<file path="config.mk">
export PLATFORM = asap7
export DESIGN_NAME = uart_rx_sample_sched
export DESIGN_NICKNAME = d
export VERILOG_FILES = /design/src/rtl/uart_pkg.sv /design/src/rtl/uart_line_sync.sv /design/src/rtl/uart_rx_sample_sched.sv
export SDC_FILE = /design/constraint.sdc
export NUM_CORES = 1
export LEC_CHECK = 0
export ABC_AREA = 0
export BUFFER_PORTS_ARGS = -buffer_cell BUFx2_ASAP7_75t_R
export CAP_MARGIN = 30
export CORE_UTILIZATION = 40
export CORNER = WC
export CTS_CLUSTER_SIZE = 14
export DETAILED_ROUTE_END_ITERATION = 10
export GPL_TIMING_DRIVEN = 0
export PLACE_DENSITY = 0.58
export SYNTH_ARGS = -nofsm -noshare
export SYNTH_HDL_FRONTEND = slang
export SYNTH_SLANG_ARGS = --single-unit
</file>
<file path="constraint.sdc">
# times in ps, capacitances in fF
create_clock -name clk -period 1192 [get_ports clk]
set_clock_uncertainty 15 [all_clocks]
set_input_delay 357.6 -clock clk [delete_from_list [all_inputs] [get_ports clk]]
set_output_delay 357.6 -clock clk [all_outputs]
set_load 1 [all_outputs]
</file>
<file path="src/rtl/uart_pkg.sv">
// Shared definitions for the UART receive-side controller and its helpers:
// FSM state encoding, data-bit count and the default bit period.
package uart_pkg;

    // Data bits per 8N1 frame.
    localparam int unsigned DATA_BITS   = 8;

    // Default bit period in system clocks (100 MHz / 460800 baud).
    localparam int unsigned DEF_CLK_DIV = 217;

    // Smallest bit period the scheduler supports.
    localparam int unsigned MIN_CLK_DIV = 4;

    // Receive scheduler states.
    typedef enum logic [2:0] {
        IDLE   = 3'd0,
        START  = 3'd1,
        DATA   = 3'd2,
        STOP   = 3'd3,
        RESYNC = 3'd4
    } uart_state_e;

endpackage

</file>
<file path="src/rtl/uart_line_sync.sv">
// Serial-line conditioner: two-flop synchroniser followed by a history flop
// that turns a synchronised 1->0 transition into a one-cycle pulse.
// All flops reset to 1 (idle line level) so reset release never produces a
// spurious falling edge. Also used by the TX-side loopback checker.
module uart_line_sync (
    input  logic clk,
    input  logic rst_n,
    input  logic line_i,
    output logic line_o,
    output logic fall_o
);

    logic meta_q;
    logic sync_q;
    logic prev_q;

    // Synchroniser chain plus one-cycle history for edge detection.
    always_ff @(posedge clk or negedge rst_n) begin
        if (!rst_n) begin
            meta_q <= 1'b1;
            sync_q <= 1'b1;
            prev_q <= 1'b1;
        end else begin
            meta_q <= line_i;
            sync_q <= meta_q;
            prev_q <= sync_q;
        end
    end

    assign line_o = sync_q;
    assign fall_o = prev_q & ~sync_q;

endmodule

</file>
<file path="src/rtl/uart_rx_sample_sched.sv">
// UART 8N1 receive scheduler. Detects the start edge, generates the one-cycle
// sample strobe for the attached byte receiver (start, 8 data, stop), checks
// the stop bit, drops words from bad frames and hands good words to the
// consumer through a one-entry valid/ready holding register.
// Optional build macro UART_RX_SAMPLE_SCHED_STATS_EN adds saturating
// good-frame and error counters (o_good_cnt, o_err_cnt).
module uart_rx_sample_sched
    import uart_pkg::*;
#(
    parameter int unsigned CLK_DIV  = DEF_CLK_DIV,
    parameter int unsigned HALF_DIV = CLK_DIV / 2
) (
    input  logic       clk,
    input  logic       rst_n,
    input  logic       i_enable,
    input  logic       i_RX_B,
    output logic       o_SAMPLE_EN,
    input  logic       i_RX_en,
    input  logic [7:0] i_RX_word,
    output logic       o_word_valid,
    output logic [7:0] o_word,
    input  logic       i_word_ready,
    output logic       o_busy,
    output logic       o_frame_err,
    output logic       o_overrun,
    input  logic       i_clr_err
`ifdef UART_RX_SAMPLE_SCHED_STATS_EN
   ,output logic [15:0] o_good_cnt,
    output logic [15:0] o_err_cnt
`endif
);

    localparam int unsigned CNT_W = $clog2(CLK_DIV);
    localparam logic [CNT_W-1:0] BIT_LAST  = CNT_W'(CLK_DIV - 1);
    localparam logic [CNT_W-1:0] HALF_LAST = CNT_W'(HALF_DIV - 1);
    localparam logic [2:0]       IDX_LAST  = 3'(DATA_BITS - 1);

    // ------------------------------------------------------------------
    // Line conditioning
    // ------------------------------------------------------------------
    logic line_s;
    logic line_fall;

    uart_line_sync u_line_sync (
        .clk    (clk),
        .rst_n  (rst_n),
        .line_i (i_RX_B),
        .line_o (line_s),
        .fall_o (line_fall)
    );

    // ------------------------------------------------------------------
    // FSM and baud timing
    // ------------------------------------------------------------------
    uart_state_e      state_q, state_d;
    logic [CNT_W-1:0] cnt_q, cnt_d;
    logic [2:0]       idx_q, idx_d;
    logic             half_tick;
    logic             bit_tick;
    logic             sample_en;
    logic             stop_bad;

    assign half_tick = (cnt_q == HALF_LAST);
    assign bit_tick  = (cnt_q == BIT_LAST);

    // State register.
    always_ff @(posedge clk or negedge rst_n) begin
        if (!rst_n) state_q <= IDLE;
        else        state_q <= state_d;
    end

    // Next-state logic; a high line at the start-bit sample is a glitch.
    always_comb begin
        state_d = state_q;
        case (state_q)
            IDLE:    if (line_fall && i_enable)            state_d = START;
            START:   if (half_tick)                        state_d = line_s ? IDLE : DATA;
            DATA:    if (bit_tick && (idx_q == IDX_LAST))  state_d = STOP;
            STOP:    if (bit_tick)                         state_d = line_s ? IDLE : RESYNC;
            RESYNC:  if (bit_tick && line_s)               state_d = IDLE;
            default:                                       state_d = IDLE;
        endcase
    end

    // Strobe and stop-check outputs, decoded from state, count and line.
    always_comb begin
        sample_en = 1'b0;
        stop_bad  = 1'b0;
        case (state_q)
            START:  sample_en = half_tick & ~line_s;
            DATA:   sample_en = bit_tick;
            STOP: begin
                sample_en = bit_tick;
                stop_bad  = bit_tick & ~line_s;
            end
            RESYNC: sample_en = bit_tick;
            default: ;
        endcase
    end

    // Baud counter restarts on every state entry and after each strobe so
    // every strobe is exactly one bit period after the previous one; the
    // bit index counts data strobes.
    always_comb begin
        cnt_d = cnt_q + 1'b1;
        if ((state_d != state_q) || sample_en) cnt_d = '0;
        idx_d = idx_q;
        if (state_q == START)                  idx_d = 3'd0;
        else if (state_q == DATA && bit_tick)  idx_d = idx_q + 3'd1;
    end

    // Baud counter and bit index registers.
    always_ff @(posedge clk or negedge rst_n) begin
        if (!rst_n) begin
            cnt_q <= '0;
            idx_q <= 3'd0;
        end else begin
            cnt_q <= cnt_d;
            idx_q <= idx_d;
        end
    end

    // ------------------------------------------------------------------
    // Word hand-off and sticky status
    // ------------------------------------------------------------------
    logic       disc_q, disc_d;
    logic       valid_q, valid_d;
    logic [7:0] word_q, word_d;
    logic       ferr_q, ferr_d;
    logic       ovr_q, ovr_d;
    logic       transfer;
    logic       good_word;
    logic       load;
    logic       overrun_ev;

    // A word that arrives in the very cycle the bad stop bit is seen is
    // dropped too, so receivers that report on the stop strobe itself work.
    always_comb begin
        transfer   = valid_q & i_word_ready;
        good_word  = i_RX_en & ~(disc_q | stop_bad);
        load       = good_word & (~valid_q | transfer);
        overrun_ev = good_word & valid_q & ~transfer;

        disc_d  = i_RX_en ? 1'b0 : (disc_q | stop_bad);
        valid_d = load ? 1'b1 : (transfer ? 1'b0 : valid_q);
        word_d  = load ? i_RX_word : word_q;
        ferr_d  = stop_bad   | (ferr_q & ~i_clr_err);
        ovr_d   = overrun_ev | (ovr_q  & ~i_clr_err);
    end

    // Holding register, discard flag and sticky error flags.
    always_ff @(posedge clk or negedge rst_n) begin
        if (!rst_n) begin
            disc_q  <= 1'b0;
            valid_q <= 1'b0;
            word_q  <= 8'h00;
            ferr_q  <= 1'b0;
            ovr_q   <= 1'b0;
        end else begin
            disc_q  <= disc_d;
            valid_q <= valid_d;
            word_q  <= word_d;
            ferr_q  <= ferr_d;
            ovr_q   <= ovr_d;
        end
    end

    assign o_SAMPLE_EN  = sample_en;
    assign o_busy       = (state_q != IDLE);
    assign o_word_valid = valid_q;
    assign o_word       = word_q;
    assign o_frame_err  = ferr_q;
    assign o_overrun    = ovr_q;

`ifdef UART_RX_SAMPLE_SCHED_STATS_EN
    // ------------------------------------------------------------------
    // Statistics counters (saturating; events in a clearing cycle count)
    // ------------------------------------------------------------------
    logic [15:0] good_q, good_d;
    logic [15:0] err_q,  err_d;
    logic [15:0] good_base, err_base;
    logic [16:0] err_sum;

    // Next counter values: clear first, then add this cycle's events.
    always_comb begin
        good_base = i_clr_err ? 16'h0000 : good_q;
        err_base  = i_clr_err ? 16'h0000 : err_q;
        good_d    = good_base;
        if (load && (good_base != 16'hFFFF)) good_d = good_base + 16'd1;
        err_sum   = {1'b0, err_base} + {15'd0, stop_bad} + {15'd0, overrun_ev};
        err_d     = err_sum[16] ? 16'hFFFF : err_sum[15:0];
    end

    // Counter registers.
    always_ff @(posedge clk or negedge rst_n) begin
        if (!rst_n) begin
            good_q <= 16'h0000;
            err_q  <= 16'h0000;
        end else begin
            good_q <= good_d;
            err_q  <= err_d;
        end
    end

    assign o_good_cnt = good_q;
    assign o_err_cnt  = err_q;
`endif

endmodule

</file>
==> results.md, run 1 <==
• 0.251 — portion of total power attributed to combinational logic
• 819 ps — Data required, critical path
• 31 µm — routed length on M4
• 26.7 µm² — post-route cell area
• 303 — Filler Cells Inserted
• 25.8 µm² — placed standard-cell area
• 28 — number of ports placed on the die boundary
• 0 — count of hold buffers inserted by post-cts repair
• u_line_sync.meta_q$_DFF_PN1_ — origin of the worst min-delay path
• 0.695 — Tcrit/Tclk final
• 1.00 — share of synthesized flip-flops with an asynchronous set or reset
• 0 — final hold viol count
• 1980 nW/µm² — pwr dens
• 252 nW — Leakage
• 224 — Final #Nets
• 26 — standard-cell rows
• 0 — diode count
• 5 — number of CTS-inserted buffers
• 0.144 µm² — mean instance size in the synthesized netlist
• 36 — number of design-rule violations left by the first detailed-router iteration
• complete, no violations — status
• 0 — final-report max-slew violation count
• 8.50 µm² — area of the multi-input gates
• 182 µm — total M3 wirelength after detailed routing
• 0.525 — final standard cell utilization of the core
• 0 — leftover overflow at the end of global routing
• BUFx2_ASAP7_75t_R — clock tree root driver cell
• 48 ps — clock input transition at the sequential cells of the worst setup and hold paths
• 213 ps — Least-Margin Pin Slew
• 9.26 µm — vertical die dimension
• 29 — total clock sinks
• 27 — count of unique library cells instantiated by Yosys
• 0.521 — register area share after synthesis
• 0.537 — final estimated routing congestion in global placement
• u_line_sync.line_o$_DFF_PN1_ — Hold Path Sink
• 0 — CTS resizes
• 0.416 — initial standard-cell utilization of the core
• 2 — number of buffers on the longest clock path
• 1.41 µm — routed wirelength normalized by instance count
• 11.0 µm² — flip-flop and latch area
• 9.26 µm — width of the chip
• 26.4% — relative area change from synthesis to final layout
• 0 — final setup violation count
• 0 ps — Fin Setup TNS
• 0 — post-CTS setup-driven buffer insertion count
• 0.0527 mW — overall power
• 50.8 µm² — core footprint
• 0.0172 mW — net switching power of the design
• 281 µm — estimated wirelength of the detail-placed design
• flop — crit path launch type
• 0.331 — portion of total power attributed to the clock network
• 1435 — number of global-route vias before repair
• 829 ps — final critical-path required period
• 660 ps — reg-to-reg slack, setup
• 0.418 — sequential power share
• 254 — total instance count after detailed placement
• cnt_q[4]$_DFF_PN0_ — end of the worst register-to-register path
• 0.327 — net switching fraction of the power
• no — setup repair after global routing missed its margin
• 627 µm — first-pass GRT wire length
• DFFASRHQNx1_ASAP7_75t_R — top flip-flop cell by instance count after synthesis
• 6 — top fanout value on the critical path
• 1 — number of warnings reported in the yosys synthesis log
• 2 — count of TritonRoute iterations in the first routing pass
• cnt_q[0]$_DFF_PN0_ — worst reg2reg startpoint
• 0.334 — worst slew margin relative to its limit
• 21.1 µm² — total standard cell area after synthesis
• 29 — Synth Register Bits
• 75 ps — clock network latency to the later pin of the worst-skew pair
• 5.55 — vias per cell
• 370 µm — total routed wirelength
• output pin — CP Capture Type
• 262 — Finished Layout Cells
• 456 ps — Worst EP arrival
• 30 — largest net degree at the start of global routing
• 0.0352 mW — Internal Dissipation
• 1 — hold path depth
• 1453 — routed vias
• reg2out — Worst Path Class, Setup
• 0 — Final ANT Viol Nets
• reg2reg — class of the tightest hold or removal check
• 27 — Buffers on Ports
• 137 µm — M2 wire length
• 6 — number of cells on the worst reg-to-reg path
• 85.8 µm² — overall die area
• 147 — synthesized instance count
• 2 — H-tree depth reported by CTS
• built — TritonCTS clock tree
• 504 µV — worst IR drop on VDD
• 0 — Remaining DRCs
• 0.0569 — GRT Resource Usage Total
• 0.286 — share of layout cells above drive strength 1
• 0 — number of violations of the max-capacitance limit
• 1210 MHz — maximum operating frequency
-- power groups by stage --
stage,registers (mW),logic [mW],clock network (mW)
detailed placement,0.0225,0.0133,0
CTS,0.0220,0.0133,0.0178
global route,0.0222,0.0139,0.0184
global placement,0.0224,0.0131,0
floorplan,0.0220,0.00992,0
finish,0.0220,0.0133,0.0174
-- cell type report --
type / count / area share
Multi-Input combinational cell: 83 / 0.319
Clock inverter: 1 / 0.00328
Clock buffer: 7 / 0.0290
Tie cell: 29 / 0.0475
Timing Repair Buffer: 27 / 0.0738
Inverter: 32 / 0.0525
Tap cell: 52 / 0.0568
Sequential cell: 29 / 0.412
Buffer: 2 / 0.00656
-- kinds of logic (layout without fill, tap and decap cells) --
| group | count (synthesis) | count (layout) | synth area share |
|---|---|---|---|
| buf+inv | 34 | 69 | 0.0746 |
| xor+xnor | 6 | 6 | 0.0463 |
| other cells | 1 | 29 | 0.00207 |
| compound gates | 23 | 23 | 0.116 |
| flops | 29 | 29 | 0.521 |
| simple gates | 54 | 54 | 0.240 |
-- worst max path at each step --
stage                                  start           to  slack [ps]  depth (start not counted)
after detailed placement  cnt_q[0]$_DFF_PN0_  o_SAMPLE_EN         451                          6
final                     cnt_q[0]$_DFF_PN0_  o_SAMPLE_EN         363                          6
after global routing      cnt_q[0]$_DFF_PN0_  o_SAMPLE_EN         347                          6
after global placement    cnt_q[0]$_DFF_PN0_  o_SAMPLE_EN         453                          6
after CTS                 cnt_q[0]$_DFF_PN0_  o_SAMPLE_EN         358                          6
after floorplan           cnt_q[0]$_DFF_PN0_  o_SAMPLE_EN         494                          5
-- synthesized netlist by cell type (3+ instances only) --
| library cell | instances | area share |
|---|---|---|
| DFFASRHQNx1_ASAP7_75t_R | 29 | 0.52 |
| AND3x2_ASAP7_75t_R | 5 | 0.024 |
| OR3x1_ASAP7_75t_R | 8 | 0.033 |
| INVx1_ASAP7_75t_R | 32 | 0.066 |
| NOR2x1_ASAP7_75t_R | 11 | 0.046 |
| XNOR2x2_ASAP7_75t_R | 4 | 0.030 |
| AND4x1_ASAP7_75t_R | 3 | 0.015 |
| OR4x1_ASAP7_75t_R | 5 | 0.024 |
| NAND2x1_ASAP7_75t_R | 4 | 0.017 |
| OA21x2_ASAP7_75t_R | 3 | 0.015 |
| OAI21x1_ASAP7_75t_R | 5 | 0.028 |
| AND3x1_ASAP7_75t_R | 8 | 0.033 |
| AND4x2_ASAP7_75t_R | 4 | 0.022 |
| AO21x1_ASAP7_75t_R | 10 | 0.041 |
-- routing by layer --
layer / vias to the layer above / GRT usage / part of all wire
M7: - / 0 / 0
M6: 0 / 0 / 0
M3: 70 / 0.119 / 0.49
M1: 576 / - / -
M2: 786 / 0.107 / 0.37
M5: 0 / 0.0251 / 0.049
M4: 21 / 0.0274 / 0.084
-- through the flow --
stage	hold slack [ps]	worst slack, ps
after floorplan	52.2	494
after global placement	52.6	453
after detailed placement	52.7	451
after CTS	42.4	358
after global routing	45.3	347
final	42.3	363
-- state kept, by name, indices dropped and copies added (netlist names) --
signal,flops
cnt_q,8
o_word,8
idx_q,3
state_q,3
disc_q,1
o_frame_err,1
o_overrun,1
o_word_valid,1
u_line_sync.line_o,1
u_line_sync.meta_q,1
u_line_sync.prev_q,1
-- worst max-delay path, cell delays in order, from the launching register on --
cell	delay (ps)
DFFASRHQNx1_ASAP7_75t_R	128
OR4x1_ASAP7_75t_R	67
OR4x1_ASAP7_75t_R	65
INVx1_ASAP7_75t_R	16
AND3x1_ASAP7_75t_R	48
AO21x1_ASAP7_75t_R	30
BUFx2_ASAP7_75t_R	27
-- cells in the final DEF (no fill, tap or decap), types with 3 or more instances in the layout --
cell | synthesis | layout
AND3x2_ASAP7_75t_R | 5 | 5
XNOR2x2_ASAP7_75t_R | 4 | 4
AO21x1_ASAP7_75t_R | 10 | 10
OR3x1_ASAP7_75t_R | 8 | 8
DFFASRHQNx1_ASAP7_75t_R | 29 | 29
OAI21x1_ASAP7_75t_R | 5 | 5
NAND2x1_ASAP7_75t_R | 4 | 4
OR4x1_ASAP7_75t_R | 5 | 5
AND3x1_ASAP7_75t_R | 8 | 8
TIEHIx1_ASAP7_75t_R | 1 | 29
NOR2x1_ASAP7_75t_R | 11 | 11
INVx1_ASAP7_75t_R | 32 | 32
AND4x1_ASAP7_75t_R | 3 | 3
OA21x2_ASAP7_75t_R | 3 | 3
BUFx2_ASAP7_75t_R | 0 | 32
AND4x2_ASAP7_75t_R | 4 | 4
No activity file was read; power rests on OpenSTA's default activity.
==> run 2, diff against run 1 <==
- PLACE_DENSITY: 0.58 -> 0.6
- clock period: 1192 -> 675 ps (I/O delays scaled with it)
==> run 2 against run 1 <==
Net effect: sequential power up 72%; sequential share of layout area down 0.40 points; hold slack better by 9.4 ps; utilization up 0.52 points; setup slack worse by 340 ps; critical endpoint unchanged; largest cell class unchanged.
==> results.md, run 2 (synthesis gave the netlist of run 1 again) <==
• 280 µm — estimated wirelength of the detail-placed design
• 653 ps — final critical-path required period
• 45 ps — clock input transition at the sequential cells of the worst setup and hold paths
• 3320 nW/µm² — pwr dens
• 0 — CTS resizes
• 0 — Final ANT Viol Nets
• 205 ps — Least-Margin Pin Slew
• 50.8 µm² — core footprint
• 2 — number of buffers on the longest clock path
• 620 µm — first-pass GRT wire length
• M5 — highest metal layer with signal wires
• 0 — number of violations of the max-capacitance limit
• reg2out — Worst Path Class, Setup
• 4 — top fanout value on the critical path
• 0 — count of hold buffers inserted by post-cts repair
• built — TritonCTS clock tree
• 0.306 — share of layout cells above drive strength 1
• 0 — final setup violation count
• 0.564 — final estimated routing congestion in global placement
• 33 µm — routed length on M4
• 0 ps — Fin Setup TNS
• flop — crit path launch type
• 29 — total clock sinks
• 27.6% — relative area change from synthesis to final layout
• 0.0895 mW — overall power
• 26 — standard-cell rows
• 73 ps — clock network latency to the later pin of the worst-skew pair
• 145 µm — M2 wire length
• 230 — Final #Nets
• 182 µm — total M3 wirelength after detailed routing
• OR4x1 > OR4x1 > INVx1 > AND3x1 > AO21x1 > BUFx2 — crit path cell chain
• BUFx2_ASAP7_75t_R — leading cell type in the layout, fill and taps excluded
• 1.41 µm — routed wirelength normalized by instance count
• 1200 µV — worst IR drop on VDD
• 2 — count of TritonRoute iterations in the first routing pass
• 5 — number of CTS-inserted buffers
• 30 — largest net degree at the start of global routing
• 254 nW — Leakage
• 0.416 — initial standard-cell utilization of the core
• 377 µm — total routed wirelength
• 28 — number of ports placed on the die boundary
• 2 — H-tree depth reported by CTS
• no — setup repair after global routing missed its margin
• DFFASRHQNx1_ASAP7_75t_R — cell with the largest stage delay on the worst path
• 286 — Filler Cells Inserted
• 155 ps — reg-to-reg slack, setup
• 39 — number of design-rule violations left by the first detailed-router iteration
• 0.968 — Tcrit/Tclk final
• 1490 — routed vias
• 0 — final-report max-slew violation count
• OR4x1_ASAP7_75t_R — most prevalent standard cell on the critical path
• 9.26 µm — vertical die dimension
• 0.0555 — GRT Resource Usage Total
• reg2reg — class of the tightest hold or removal check
• 458 ps — Data required, critical path
• 5.56 — vias per cell
• 0 — final hold viol count
• 0 — diode count
• complete, no violations — status
• 0 — Remaining DRCs
• 436 ps — Worst EP arrival
• 0.359 — worst slew margin relative to its limit
• 39 x BUFx2_ASAP7_75t_R, 32 x INVx1_ASAP7_75t_R, 29 x DFFASRHQNx1_ASAP7_75t_R, 29 x TIEHIx1_ASAP7_75t_R, 11 x NOR2x1_ASAP7_75t_R — commonest cells after routing, fill and taps aside
• BUFx2_ASAP7_75t_R — clock tree root driver cell
• 114 ps — Crit path largest cell delay
• output pin — CP Capture Type
• 27 — Buffers on Ports
• 0 — leftover overflow at the end of global routing
• 1450 — number of global-route vias before repair
• 1530 MHz — maximum operating frequency
• 85.8 µm² — overall die area
• 9.26 µm — width of the chip
==> run 2: cell count changes in the layout (fill, tap and decap cells not counted) <==
cell,previous run,this run
INVx4_ASAP7_75t_R,1,0
BUFx10_ASAP7_75t_R,2,0
BUFx2_ASAP7_75t_R,32,39
BUFx8_ASAP7_75t_R,0,1
INVx3_ASAP7_75t_R,0,1
==> run 2: worst paths after layout <==
check | from | endpoint | cells after the start
setup / recovery | cnt_q[1]$_DFF_PN0_ | o_SAMPLE_EN | 6
hold / removal | u_line_sync.meta_q$_DFF_PN1_ | u_line_sync.line_o$_DFF_PN1_ | 1
setup reg to reg | cnt_q[5]$_DFF_PN0_ | o_word[0]$_DFFE_PN0P_ | 9
hold reg to reg | u_line_sync.meta_q$_DFF_PN1_ | u_line_sync.line_o$_DFF_PN1_ | 1
max in group asynchronous | rst_n | u_line_sync.meta_q$_DFF_PN1_ | 1
min in group asynchronous | rst_n | cnt_q[7]$_DFF_PN0_ | 1
==> run 2: through the flow <==
step | hold WS (ps) | cells | worst slack (ps) | cell area (µm²) | utilization
6_report | 51.7 | 268 | 21.9 | 26.9 | 0.530
2_1_floorplan | 52.2 | 175 | 132 | 22.3 | -
3_5_place_dp | 52.8 | 254 | 90.8 | 25.8 | 0.508
5_1_grt | 54.5 | 268 | 4.70 | 26.9 | 0.530
3_3_place_gp | 52.7 | 254 | 92.4 | 25.8 | 0.508
4_1_cts | 51.9 | 262 | 2.49 | 26.5 | 0.522
==> run 2: power by group <==
| group | switching [mW] | total (mW) | internal [mW] |
|---|---|---|---|
| logic | 0.0125 | 0.0267 | 0.0140 |
| registers | 0.00383 | 0.0378 | 0.0339 |
| clock network | 0.0136 | 0.0250 | 0.0114 |
| total | 0.0300 | 0.0895 | 0.0593 |
==> run 2: metal layers <==
metal  up-vias  track usage
M1         587            -
M2         810        0.116
M3          76        0.106
M4          17       0.0293
M5           0       0.0217
M6           0            0
M7           -            0
==> run 2: repair_timing <==
action                                  in CTS  in global routing
setup buffers                                0                  6
endpoints found under the hold margin        0                  0
endpoints found under the setup margin       0                  1
==> run 2: final cells by class <==
type	instances	area (µm²)	area share
buffer	2	0.175	0.00649
clock buffer	7	0.612	0.0227
clock inverter	1	0.0729	0.00271
inverter	32	1.40	0.0519
multi-input combinational	83	8.50	0.315
sequential	29	11.0	0.408
tap	52	1.52	0.0563
tie	29	1.27	0.0471
timing repair buffer	33	2.41	0.0893
==> run 2: critical path: cells and delay by family (launching register included) <==
family	cells	cell delay, ps
flip-flops	1	114
AO/OA/AOI/OAI	1	31
AND/OR/NAND/NOR	3	176
buffers and inverters	2	43
==> run 3, diff against run 2 <==
- PLACE_DENSITY: 0.6 -> 0.75
==> run 3 against run 2 <==
Net effect: clock power rose by 28%; sequential share of layout area decreased by 0.13 points; largest power group unchanged; final cell count is 0.75% lower; power increased by 6.5%.
==> results.md, run 3 (synthesis gave the netlist of run 1 again) <==
• complete, no violations — status
• 260 µm — estimated wirelength of the detail-placed design
• BUFx2_ASAP7_75t_R — leading cell type in the layout, fill and taps excluded
• 74 ps — clock network latency to the later pin of the worst-skew pair
• 0.0561 — GRT Resource Usage Total
• 9.26 µm — vertical die dimension
• 28.0% — relative area change from synthesis to final layout
• 1130 µV — worst IR drop on VDD
• 2 — count of TritonRoute iterations in the first routing pass
• 458 ps — Data required, critical path
• 28 — number of ports placed on the die boundary
• 85.4 ps — worst slack after detailed placement
• 266 — Finished Layout Cells
• 649 ps — final critical-path required period
• reg2reg — class of the tightest hold or removal check
• 0.532 — final standard cell utilization of the core
• 1540 MHz — maximum operating frequency
• 3 — top fanout value on the critical path
• 2 — number of buffers on the longest clock path
• flop — crit path launch type
• 258 nW — Leakage
• 5.76 — vias per cell
• 0 — count of hold buffers inserted by post-cts repair
• 361 µm — total routed wirelength
• 0.337 — portion of total power attributed to the clock network
• 44 ps — clock input transition at the sequential cells of the worst setup and hold paths
• 48 — number of design-rule violations left by the first detailed-router iteration
• 5 — number of CTS-inserted buffers
• 0.368 — worst slew margin relative to its limit
• 0.311 — net switching fraction of the power
• 1.36 µm — routed wirelength normalized by instance count
• 29 — total clock sinks
• 1532 — routed vias
• 0.537 — final estimated routing congestion in global placement
• 284 — Filler Cells Inserted
• 26.3 ps — minimum setup slack in the final design
• 26 — standard-cell rows
• 2 — H-tree depth reported by CTS
• 11.0 µm² — flip-flop and latch area
• 0.0296 mW — net switching power of the design
• u_line_sync.meta_q$_DFF_PN1_ — origin of the worst min-delay path
• 228 — Final #Nets
• 36 x BUFx2_ASAP7_75t_R, 32 x INVx1_ASAP7_75t_R, 29 x DFFASRHQNx1_ASAP7_75t_R, 29 x TIEHIx1_ASAP7_75t_R, 11 x NOR2x1_ASAP7_75t_R — commonest cells after routing, fill and taps aside
• 1419 — number of global-route vias before repair
• 0 — final setup violation count
• 27 — Buffers on Ports
• 50.8 µm² — core footprint
• 25.8 µm² — placed standard-cell area
• output pin — CP Capture Type
• 0.299 — share of layout cells above drive strength 1
• 9.26 µm — width of the chip
• 136 µm — M2 wire length
• BUFx2_ASAP7_75t_R — clock tree root driver cell
• 431 ps — Worst EP arrival
• 0.271 — portion of total power attributed to combinational logic
• 0.961 — Tcrit/Tclk final
• 0 — final-report max-slew violation count
• built — TritonCTS clock tree
• 202 ps — Least-Margin Pin Slew
• 30 — largest net degree at the start of global routing
• 254 — total instance count after detailed placement
• 3530 nW/µm² — pwr dens
• 620 µm — first-pass GRT wire length
• u_line_sync.line_o$_DFF_PN1_ — Hold Path Sink
• 0 — diode count
• 27.0 µm² — post-route cell area
• 0.392 — sequential power share
• 0 — Remaining DRCs
• 0.416 — initial standard-cell utilization of the core
• 0 — final hold viol count
• cnt_q[0]$_DFF_PN0_ — worst reg2reg startpoint
• 0 — number of violations of the max-capacitance limit
• 1 — hold path depth
• 0 ps — Fin Setup TNS
• 9 — number of cells on the worst reg-to-reg path
• 0.0654 mW — Internal Dissipation
• 85.8 µm² — overall die area
• 169 µm — total M3 wirelength after detailed routing
• reg2out — Worst Path Class, Setup
• 0 — leftover overflow at the end of global routing
• 153 ps — reg-to-reg slack, setup
• 8.50 µm² — area of the multi-input gates
• no — setup repair after global routing missed its margin
• o_word[0]$_DFFE_PN0P_ — end of the worst register-to-register path
• 0 — Final ANT Viol Nets
• 32 µm — routed length on M4
==> run 3: changes by cell type in the layout (fill, tap and decap cells not counted), sizes merged <==
cell | before | now
BUF | 42 | 41
INV | 33 | 32
==> run 3: cell type report <==
| class | count | share of cell area |
|---|---|---|
| timing repair buffer | 31 | 0.0836 |
| sequential | 29 | 0.407 |
| inverter | 32 | 0.0518 |
| multi-input combinational | 83 | 0.314 |
| clock buffer | 8 | 0.0340 |
| buffer | 2 | 0.00647 |
| tap | 52 | 0.0561 |
| tie | 29 | 0.0469 |
==> run 3: worst max path at each step <==
| stage | startpoint | endpoint | slack (ps) |
|---|---|---|---|
| finish | cnt_q[5]$_DFF_PN0_ | o_SAMPLE_EN | 26 |
| global route | cnt_q[5]$_DFF_PN0_ | o_SAMPLE_EN | 5 |
| CTS | cnt_q[0]$_DFF_PN0_ | o_SAMPLE_EN | 21 |
| detailed placement | cnt_q[0]$_DFF_PN0_ | o_SAMPLE_EN | 85 |
| global placement | cnt_q[0]$_DFF_PN0_ | o_SAMPLE_EN | 83 |
| floorplan | cnt_q[0]$_DFF_PN0_ | o_SAMPLE_EN | 132 |
==> run 3: through the flow <==
stage | hold WS [ps] | power (mW)
2_1_floorplan | 52.2 | 0.0563
3_3_place_gp | 52.8 | 0.0626
5_1_grt | 47.8 | 0.0987
4_1_cts | 46.2 | 0.0956
6_report | 46.0 | 0.0953
3_5_place_dp | 53.9 | 0.0627
==> run 3: power groups by stage <==
stage | Combinational [mW] | Sequential (mW) | Clock (mW)
2_1_floorplan | 0.0174 | 0.0389 | 0
3_3_place_gp | 0.0230 | 0.0396 | 0
3_5_place_dp | 0.0231 | 0.0396 | 0
4_1_cts | 0.0259 | 0.0374 | 0.0323
5_1_grt | 0.0273 | 0.0377 | 0.0338
6_report | 0.0258 | 0.0374 | 0.0321
==> run 3: layer usage <==
metal	part of all wire	track usage
M6	0	0
M5	0.064	0.0301
M3	0.47	0.0997
M7	0	0
M4	0.089	0.0217
M2	0.38	0.127
==> run 3: critical path: stages, from the launching register on <==
cell,delay [ps]
DFFASRHQNx1_ASAP7_75t_R,102
OR4x1_ASAP7_75t_R,62
OR4x1_ASAP7_75t_R,65
INVx1_ASAP7_75t_R,17
AND3x1_ASAP7_75t_R,49
AO21x1_ASAP7_75t_R,32
BUFx2_ASAP7_75t_R,28
==> run 3: timing repair <==
item	in CTS	in global routing
setup buffers	4	0
endpoints found under the setup margin	1	0
resized for setup	0	0
